### src/rtl/systolic_pkg.sv
// Shared constants and types for the systolic tile PE and its MAC.
// The SYSTOLIC_SATURATE_EN build option is consumed by systolic_mac.
package systolic_pkg;

    localparam int DW = 4;
    localparam int AW = 12;

    localparam logic [7:0] UIO_OE_MASK = 8'hF3;

    localparam int COL_CTRL_BIT     = 3;
    localparam int ROW_CTRL_BIT     = 2;
    localparam int COL_CTRL_OUT_BIT = 1;
    localparam int ROW_CTRL_OUT_BIT = 0;

    // Readout nibble selector: walks the accumulator from low to high nibble.
    typedef enum logic [1:0] {
        RC_LO  = 2'd0,
        RC_MID = 2'd1,
        RC_HI  = 2'd2
    } rc_e;

endpackage

### src/rtl/systolic_mac.sv
// Signed DW x DW multiply with AW-bit accumulate.
// Define SYSTOLIC_SATURATE_EN to clamp on overflow instead of wrapping.
module systolic_mac
    import systolic_pkg::*;
(
    input  logic                 clk,
    input  logic                 rst_n,
    input  logic                 ena,
    input  logic                 fire,
    input  logic signed [DW-1:0] a,
    input  logic signed [DW-1:0] b,
    output logic signed [AW-1:0] acc
);

    logic signed [2*DW-1:0] prod;
    logic signed [AW-1:0]   prod_ext;
    logic signed [AW:0]     sum_wide;
    logic signed [AW-1:0]   acc_next;

    always_comb begin
        prod     = a * b;
        prod_ext = {{(AW-2*DW){prod[2*DW-1]}}, prod};
        // One guard bit: the two top bits disagree exactly on signed overflow.
        sum_wide = {acc[AW-1], acc} + {prod_ext[AW-1], prod_ext};
`ifdef SYSTOLIC_SATURATE_EN
        if (sum_wide[AW] != sum_wide[AW-1]) begin
            acc_next = sum_wide[AW] ? {1'b1, {(AW-1){1'b0}}} : {1'b0, {(AW-1){1'b1}}};
        end else begin
            acc_next = sum_wide[AW-1:0];
        end
`else
        acc_next = sum_wide[AW-1:0];
`endif
    end

    always_ff @(posedge clk or negedge rst_n) begin
        if (!rst_n) begin
            acc <= '0;
        end else if (ena && fire) begin
            acc <= acc_next;
        end
    end

endmodule

### src/rtl/systolic_tile_pe.sv
// One systolic PE tile on the TinyTapeout pinout: operand forwarding, MAC and
// serial nibble readout of the accumulator. Build option: SYSTOLIC_SATURATE_EN.
module systolic_tile_pe
    import systolic_pkg::*;
(
    input  logic       clk,
    input  logic       rst_n,
    input  logic       ena,
    input  logic [7:0] ui_in,
    output logic [7:0] uo_out,
    input  logic [7:0] uio_in,
    output logic [7:0] uio_out,
    output logic [7:0] uio_oe
);

    logic [DW-1:0]        col_q;
    logic [DW-1:0]        row_q;
    logic                 col_v_q;
    logic                 row_v_q;
    rc_e                  rc_q;
    rc_e                  rc_next;
    logic signed [AW-1:0] acc;
    logic [DW-1:0]        nib;
    logic                 fire;
    logic                 unused_uio;

    assign fire       = uio_in[COL_CTRL_BIT] & uio_in[ROW_CTRL_BIT];
    assign unused_uio = ^{uio_in[7:4], uio_in[1:0]};

    systolic_mac u_mac (
        .clk   (clk),
        .rst_n (rst_n),
        .ena   (ena),
        .fire  (fire),
        .a     ($signed(ui_in[2*DW-1:DW])),
        .b     ($signed(ui_in[DW-1:0])),
        .acc   (acc)
    );

    always_ff @(posedge clk or negedge rst_n) begin
        if (!rst_n) begin
            col_q   <= '0;
            row_q   <= '0;
            col_v_q <= 1'b0;
            row_v_q <= 1'b0;
            rc_q    <= RC_LO;
        end else if (ena) begin
            col_q   <= ui_in[2*DW-1:DW];
            row_q   <= ui_in[DW-1:0];
            col_v_q <= uio_in[COL_CTRL_BIT];
            row_v_q <= uio_in[ROW_CTRL_BIT];
            rc_q    <= rc_next;
        end
    end

    always_comb begin
        case (rc_q)
            RC_LO:   rc_next = RC_MID;
            RC_MID:  rc_next = RC_HI;
            default: rc_next = RC_LO;
        endcase
    end

    always_comb begin
        case (rc_q)
            RC_LO:   nib = acc[DW-1:0];
            RC_MID:  nib = acc[2*DW-1:DW];
            default: nib = acc[3*DW-1:2*DW];
        endcase
    end

    always_comb begin
        uo_out                    = {col_q, row_q};
        uio_out                   = '0;
        uio_out[7:4]              = nib;
        uio_out[COL_CTRL_OUT_BIT] = col_v_q;
        uio_out[ROW_CTRL_OUT_BIT] = row_v_q;
        uio_oe                    = UIO_OE_MASK;
    end

endmodule

### config.mk
export PLATFORM = asap7
export DESIGN_NAME = systolic_tile_pe
export DESIGN_NICKNAME = d
export VERILOG_FILES = /design/src/rtl/systolic_pkg.sv /design/src/rtl/systolic_mac.sv /design/src/rtl/systolic_tile_pe.sv
export SDC_FILE = /design/constraint.sdc
export NUM_CORES = 1
export LEC_CHECK = 0
export ABC_AREA = 0
export BUFFER_PORTS_ARGS = -buffer_cell BUFx4_ASAP7_75t_R
export CAP_MARGIN = 15
export CORE_MARGIN = 1
export CORE_UTILIZATION = 59
export CORNER = TC
export CTS_BUF_LIST = BUFx4_ASAP7_75t_R BUFx8_ASAP7_75t_R
export DETAILED_ROUTE_END_ITERATION = 8
export GPL_ROUTABILITY_DRIVEN = 0
export PLACE_DENSITY = 0.91
export SKIP_LAST_GASP = 1
export SYNTH_ARGS = -nofsm -noshare
export SYNTH_HDL_FRONTEND = slang
export SYNTH_SLANG_ARGS = --single-unit
### constraint.sdc
# times in ps, capacitances in fF
create_clock -name clk -period 820 [get_ports clk]
set_input_delay 123 -clock clk [delete_from_list [all_inputs] [get_ports clk]]
set_output_delay 123 -clock clk [all_outputs]
set_load 2 [all_outputs]
==> metrics.csv, run 1 <==
stage,metric,value,unit
yosys,syn avg cell area,0.125,sq um
finish,"Area growth, synth to finish",12.4,%
place,"Cell Area, Placed",38.7,sq um
yosys,Synth Flop Type,DFFASRHQNx1,
yosys,largest area contributor in the netlist,DFFASRHQNx1,
cts,post-cts hold buffer count,0,
cts,Clock Path Buffers,2,
die,Die Height,9.69,microns
sta,Setup TNS,0,ps
sta,Slew HR,44.7,%
yosys,Compound-Gate Fraction of Synth Area,19.9,%
place,port bufs,26,
global_route,vias in the first global route,2407,
cts,total CTS buffers,3,
yosys,sequential area share after synthesis,26.1,%
global_route,first-pass GRT wire length,1050,microns
sta,clk_skew,3.21,ps
yosys,Simple-Gate Fraction of Synth Area,24.7,%
yosys,Mapped Area,34.9,sq um
yosys,Synth cell types,33,
critical_path,critical path arrival,726,ps
finish,n_diodes,0,
sta,Fmax,1450,MHz
critical_path,Most common cell on crit path,FAx1,
yosys,cell with the most instances after synthesis,INVx1,
run_status,outcome,finished clean,
sta,Final Hold Viols,0,
die,Starting Density,60.6,%
yosys,Synth area leaders,"DFFASRHQNx1 26%, FAx1 8.8%, AO21x1 6.5%",
critical_path,Crit Path Category,in -> reg,
job,Max Cap Viol,0,
sta,slew at the pin closest to its max-slew limit,177,ps
power_and_ir_drop,Peak VDD IR,2070,uV
cts,clock-pin slew on the worst setup and hold paths,26,ps
yosys,most frequent cells after synthesis,"35 x INVx1, 26 x AO21x1, 24 x DFFASRHQNx1, 23 x AND2x2",
sta,Final period util,84.3,%
yosys,yosys synthesis warning count,1,
detailed_routing,Vias,2462,
hold_path,worst hold path class,reg -> reg,
global_route,pin count of the biggest net entering global routing,25,
critical_path,worst path cell trace,BUFx4 -> INVx1 -> OR2x2 -> FAx1 -> INVx1 -> FAx1 -> FAx1 -> INVx1 -> FAx1 -> MAJx2 -> MAJx2 -> MAJx2 -> OR3x1 -> OA211x2 -> OR2x2 -> AOI21x1,
sta,final critical-path required period,692,ps
sta,"Slew Viols, Final",0,
critical_path,Worst path slowest cell,FAx1,
yosys,#FFs+latches synth,24,
detailed_routing,final WL,623,microns
detailed_routing,# DRC,0,
sta,RSZ-0062 raised after global routing,false,
yosys,Yosys top cell area share,26.1,%
die,Core Area,57.6,sq um
finish,nets,353,
cts,CTS tree,built,
detailed_routing,post-route ant nets,0,
yosys,xor/xnor cell area share of the yosys netlist,8.73,%
cts,clock sink count,24,
detailed_routing,number of DRC markers in iteration 0,66,
finish,Layout Utilization,68.1,%
power_and_ir_drop,leakage power,25.7,nW
critical_path,CP max stage delay,102,ps
die,I/O pin count,43,
sta,final setup vio count,0,
cts,Post-CTS Resized,0,
finish,post-route cell area,39.2,sq um
hold_path,Min-Delay Startpoint,col_q[3],
detailed_routing,DR WL/cell,1.67,microns
yosys,Post-Synthesis Cells,279,
place,Final HPWL DP,498,microns
die,Die Span X,9.69,microns
critical_path,CP Max Fanout,5,
power_and_ir_drop,power density over cell area,7920,mW/mm^2
yosys,largest family of logic cells by synthesized area,simple AND/OR/NAND/NOR gates,
cts,CTS H-Tree Depth,1,
detailed_routing,DRT Pass-1 Iters,2,
critical_path,r2r startpoint,u_mac.acc[3],
die,die area,93.9,sq um
finish,share of layout cells above drive strength 1,35.8,%
critical_path,type of origin of the critical path,input port,
yosys,adder and majority cell fraction of the synthesized area,10.7,%
die,num rows,28,
critical_path,crit end category,flip-flop,
cts,later-pin clock latency in the skew report,55,ps
detailed_routing,vias per inst,6.58,
cts,clk root buf,BUFx4,
critical_path,Critical Path Start,ui_in[3],
global_route,Overall Global Routing Usage,8.71,%
cts,# Post-CTS Setup Buffers,0,
global_route,grt ovf,0,
critical_path,Worst Path Required,854,ps
yosys,Synth async-reset ratio,100,%
stage by stage:
stage	hold slack, ps	instances	setup slack [ps]	power, W
floorplan	68.1	311	124	0.000263
global placement	69.5	370	80.2	0.000286
detailed placement	69.8	370	69.3	0.000289
CTS	69.3	374	127	0.000311
global route	72.2	374	109	0.000322
finish	68.8	374	128	0.000310
sequential cells by signal (all words and copies together) (netlist names):
signal and count:
rc_q 2, row_v_q 1, col_q 4, u_mac.acc 12
row_q 4, col_v_q 1
cell families after synthesis:
logic type | count (synthesis)
flops | 24
fa+ha+maj | 20
xor+xnor | 19
buf+inv | 58
simple gates | 96
compound gates | 60
other cells | 2
cell usage in the layout (no fill, tap or decap):
cell type and n:
AND2x2 23, AND3x1 12, AND4x1 4, AND4x2 1, AO21x1 26, AO221x1 1, AO22x1 1, AO31x2 1
AO32x1 1, AOI211x1 2, AOI21x1 3, AOI22x1 1, BUFx4 29, BUFx8 1, DFFASRHQNx1 24, FAx1 15
INVx1 35, MAJx2 5, NAND2x1 15, NAND2x2 1, NOR2x1 19, OA211x2 9, OA21x2 7, OA31x2 5
OAI21x1 3, OR2x2 13, OR3x1 4, OR4x1 4, TIEHIx1 30, TIELOx1 4, XNOR2x2 14, XOR2x2 5
critical path, delay by kind of cell:
kind,cells,cell delay [ps]
fa+ha+maj,7,344
buf+inv,4,103
simple gates,3,98
compound gates,2,56
final cells by class:
type | instances | area [sq um]
fillers | 291 | 18.4
inverters | 35 | 1.53
flip-flops and latches | 24 | 9.10
well taps | 56 | 1.63
clock buffers | 4 | 0.481
multi-input cells | 195 | 22.3
repair buffers | 26 | 2.65
tie cells | 34 | 1.49
worst paths after layout:
kind,to,slack [ps],cells past startpoint
worst max-delay path,u_mac.acc[9],128,16
worst min-delay path,col_q[3],69,2
worst max register to register,u_mac.acc[9],200,14
worst min register to register,col_q[3],69,2
max in group asynchronous,u_mac.acc[9],724,1
min in group asynchronous,col_q[0],71,1
where the power goes:
part	internal, W	switching [W]
Combinational	0.000124	0.000103
Sequential	0.0000468	0.0000151
Clock	0.0000107	0.0000110
metal layers:
metal  track usage, %  routed length [microns]
M2               18.5                      198
M3               18.9                      328
M4               2.57                       69
M5               2.16                       27
M6                  0                        0
M7                  0                        0
No activity file was read; power rests on OpenSTA's default activity.
==> inputs of run 2 (changes only) <==
==> constraint.sdc (replaced) <==
# times in ps, capacitances in fF
create_clock -name clk -period 700 [get_ports clk]
set_input_delay 105 -clock clk [delete_from_list [all_inputs] [get_ports clk]]
set_output_delay 105 -clock clk [all_outputs]
set_load 2 [all_outputs]
==> run 2 against run 1 <==
Effect of this change:
- total power rose by 18%
- critical path type unchanged
- setup slack worse by 73 ps
- combinational power grew 20%
- clock power hardly changed
- sequential power is 17% higher
- largest cell class unchanged
- sequential share of layout area down 0.30 points
- utilization rose by 0.89 points
- clock skew decreased by 0.43 ps
- flip-flop and latch count did not move
- worst hold slack worse by 14 ps
==> metrics.csv, run 2 (same netlist as run 1, synthesis figures left out) <==
stage,metric,value,unit
detailed_routing,post-route ant nets,0,
critical_path,type of origin of the critical path,input port,
sta,clk_skew,2.79,ps
critical_path,RR Endpoint,u_mac.acc[11],
critical_path,R2R cell count,15,
global_route,grt ovf,0,
critical_path,worst path cell trace,BUFx4 -> INVx1 -> OR2x2 -> FAx1 -> INVx1 -> FAx1 -> FAx1 -> INVx1 -> FAx1 -> MAJx2 -> MAJx2 -> MAJx2 -> OR3x1 -> BUFx3 -> AOI211x1 -> OR3x1 -> OA211x2,
finish,post-route cell area,39.7,sq um
cts,post-cts hold buffer count,0,
global_route,vias in the first global route,2380,
finish,"Area growth, synth to finish",13.8,%
global_route,pin count of the biggest net entering global routing,25,
die,I/O pin count,43,
cts,total CTS buffers,3,
hold_path,worst hold path class,in -> async,
detailed_routing,# DRC,0,
die,Starting Density,60.6,%
sta,slew at the pin closest to its max-slew limit,171,ps
critical_path,Crit Path Category,in -> reg,
cts,# Post-CTS Setup Buffers,0,
global_route,M4 Use GR,1.80,%
finish,nets,360,
cts,clock sink count,24,
global_route,M3 GRT Util,18.1,%
power_and_ir_drop,power density over cell area,9240,mW/mm^2
critical_path,Worst path slowest cell,FAx1,
sta,Setup TNS,0,ps
finish,n_diodes,0,
run_status,outcome,finished clean,
place,"Cell Area, Placed",39.3,sq um
finish,share of layout cells above drive strength 1,37.2,%
cts,later-pin clock latency in the skew report,55,ps
cts,Post-CTS Resized,0,
critical_path,CP Max Fanout,5,
cts,clk root buf,BUFx4,
job,Max Cap Viol,0,
cts,CTS H-Tree Depth,1,
sta,Final period util,92.1,%
detailed_routing,Vias,2469,
detailed_routing,DRT M2 WL,201,microns
detailed_routing,DRT Pass-1 Iters,3,
sta,final setup vio count,0,
cts,CTS tree,built,
finish,"commonest non-fill, non-tap cells in the layout","35 x INVx1, 30 x TIEHIx1, 29 x BUFx4",
power_and_ir_drop,leakage power,26.3,nW
sta,"Slew Viols, Final",0,
detailed_routing,vias per inst,6.48,
finish,max reg flops,12,
sta,Fmax,1550,MHz
finish,Largest regs,"u_mac.acc (12), col_q (4), row_q (4)",
global_route,grt peak-use layer,M2,
global_route,M2 usage,19.2,%
finish,"commonest non-fill, non-tap cell in the layout",INVx1,
critical_path,CP max stage delay,97,ps
sta,Slew HR,46.4,%
die,die area,93.9,sq um
global_route,Overall Global Routing Usage,8.55,%
sta,RSZ-0062 raised after global routing,false,
detailed_routing,final WL,595,microns
die,Die Height,9.69,microns
sta,final critical-path required period,645,ps
sta,Hold WS,54.5,ps
critical_path,critical path arrival,683,ps
sta,Final Hold Viols,0,
critical_path,r2r startpoint,u_mac.acc[3],
die,Core Area,57.6,sq um
power_and_ir_drop,Peak VDD IR,2580,uV
critical_path,Worst Path Required,739,ps
cts,clock-pin slew on the worst setup and hold paths,28,ps
detailed_routing,M4 wire length,61,microns
global_route,first-pass GRT wire length,1030,microns
finish,fillcell total,304,
die,num rows,28,
critical_path,crit end category,flip-flop,
detailed_routing,number of DRC markers in iteration 0,59,
critical_path,R2R Setup Slk,120,ps
detailed_routing,M3 wire length,309,microns
detailed_routing,DR WL/cell,1.56,microns
critical_path,Most common cell on crit path,FAx1,
place,Final HPWL DP,485,microns
cts,Clock Path Buffers,2,
die,Die Span X,9.69,microns
finish,largest reg by FF count,u_mac.acc,
place,port bufs,26,
[run 2: cell types whose count changed in the layout (fill, tap and decap cells not counted), sizes merged]
| cell | before | now |
|---|---|---|
| BUF | 30 | 36 |
| INV | 35 | 36 |
[run 2: report_power, final]
group / switching (W) / internal [W] / total (W)
Combinational: 0.000121 / 0.000151 / 0.000273
Sequential: 0.0000178 / 0.0000548 / 0.0000726
Clock: 0.0000135 / 0.00000844 / 0.0000220
Total: 0.000152 / 0.000215 / 0.000367
[run 2: metrics by stage]
step                      cells  util (%)  power, W  worst slack [ps]
after floorplan             311         -  0.000309              21.9
after detailed placement    377      68.3  0.000346             -4.29
final                       381      69.0  0.000367              55.3
after global routing        381      69.0  0.000381              24.5
after global placement      377      68.3  0.000343             -4.08
after CTS                   381      69.0  0.000368              52.4
[run 2: critical path, delay by kind of cell]
| kind | cells | cell delay [ps] |
|---|---|---|
| buf+inv | 5 | 118 |
| fa+ha+maj | 7 | 336 |
| simple gates | 3 | 82 |
| compound gates | 2 | 39 |
[run 2: worst max path at each step]
| stage | from | to | cells after the start | slack (ps) |
|---|---|---|---|---|
| detailed placement | ui_in[3] | u_mac.acc[9] | 16 | -4 |
| finish | ui_in[3] | u_mac.acc[11] | 17 | 55 |
| global placement | ui_in[3] | u_mac.acc[9] | 16 | -4 |
| CTS | ui_in[3] | u_mac.acc[11] | 17 | 52 |
| floorplan | ui_in[7] | u_mac.acc[9] | 15 | 22 |
| global route | ui_in[3] | u_mac.acc[11] | 17 | 25 |
[run 2: cell type report]
class	instances	area (sq um)	share of cell area [%]
tie	34	1.49	3.74
sequential	24	9.10	22.9
clock buffer	3	0.306	0.771
multi-input combinational	195	22.3	56.2
tap	56	1.63	4.11
inverter	35	1.53	3.85
clock inverter	1	0.0729	0.184
timing repair buffer	33	3.27	8.22
[run 2: routing by layer]
layer | share of wire [%] | up-vias
M7 | 0 | -
M6 | 0 | 0
M5 | 3.9 | 0
M4 | 10 | 29
M3 | 52 | 163
M2 | 34 | 1351
M1 | - | 926
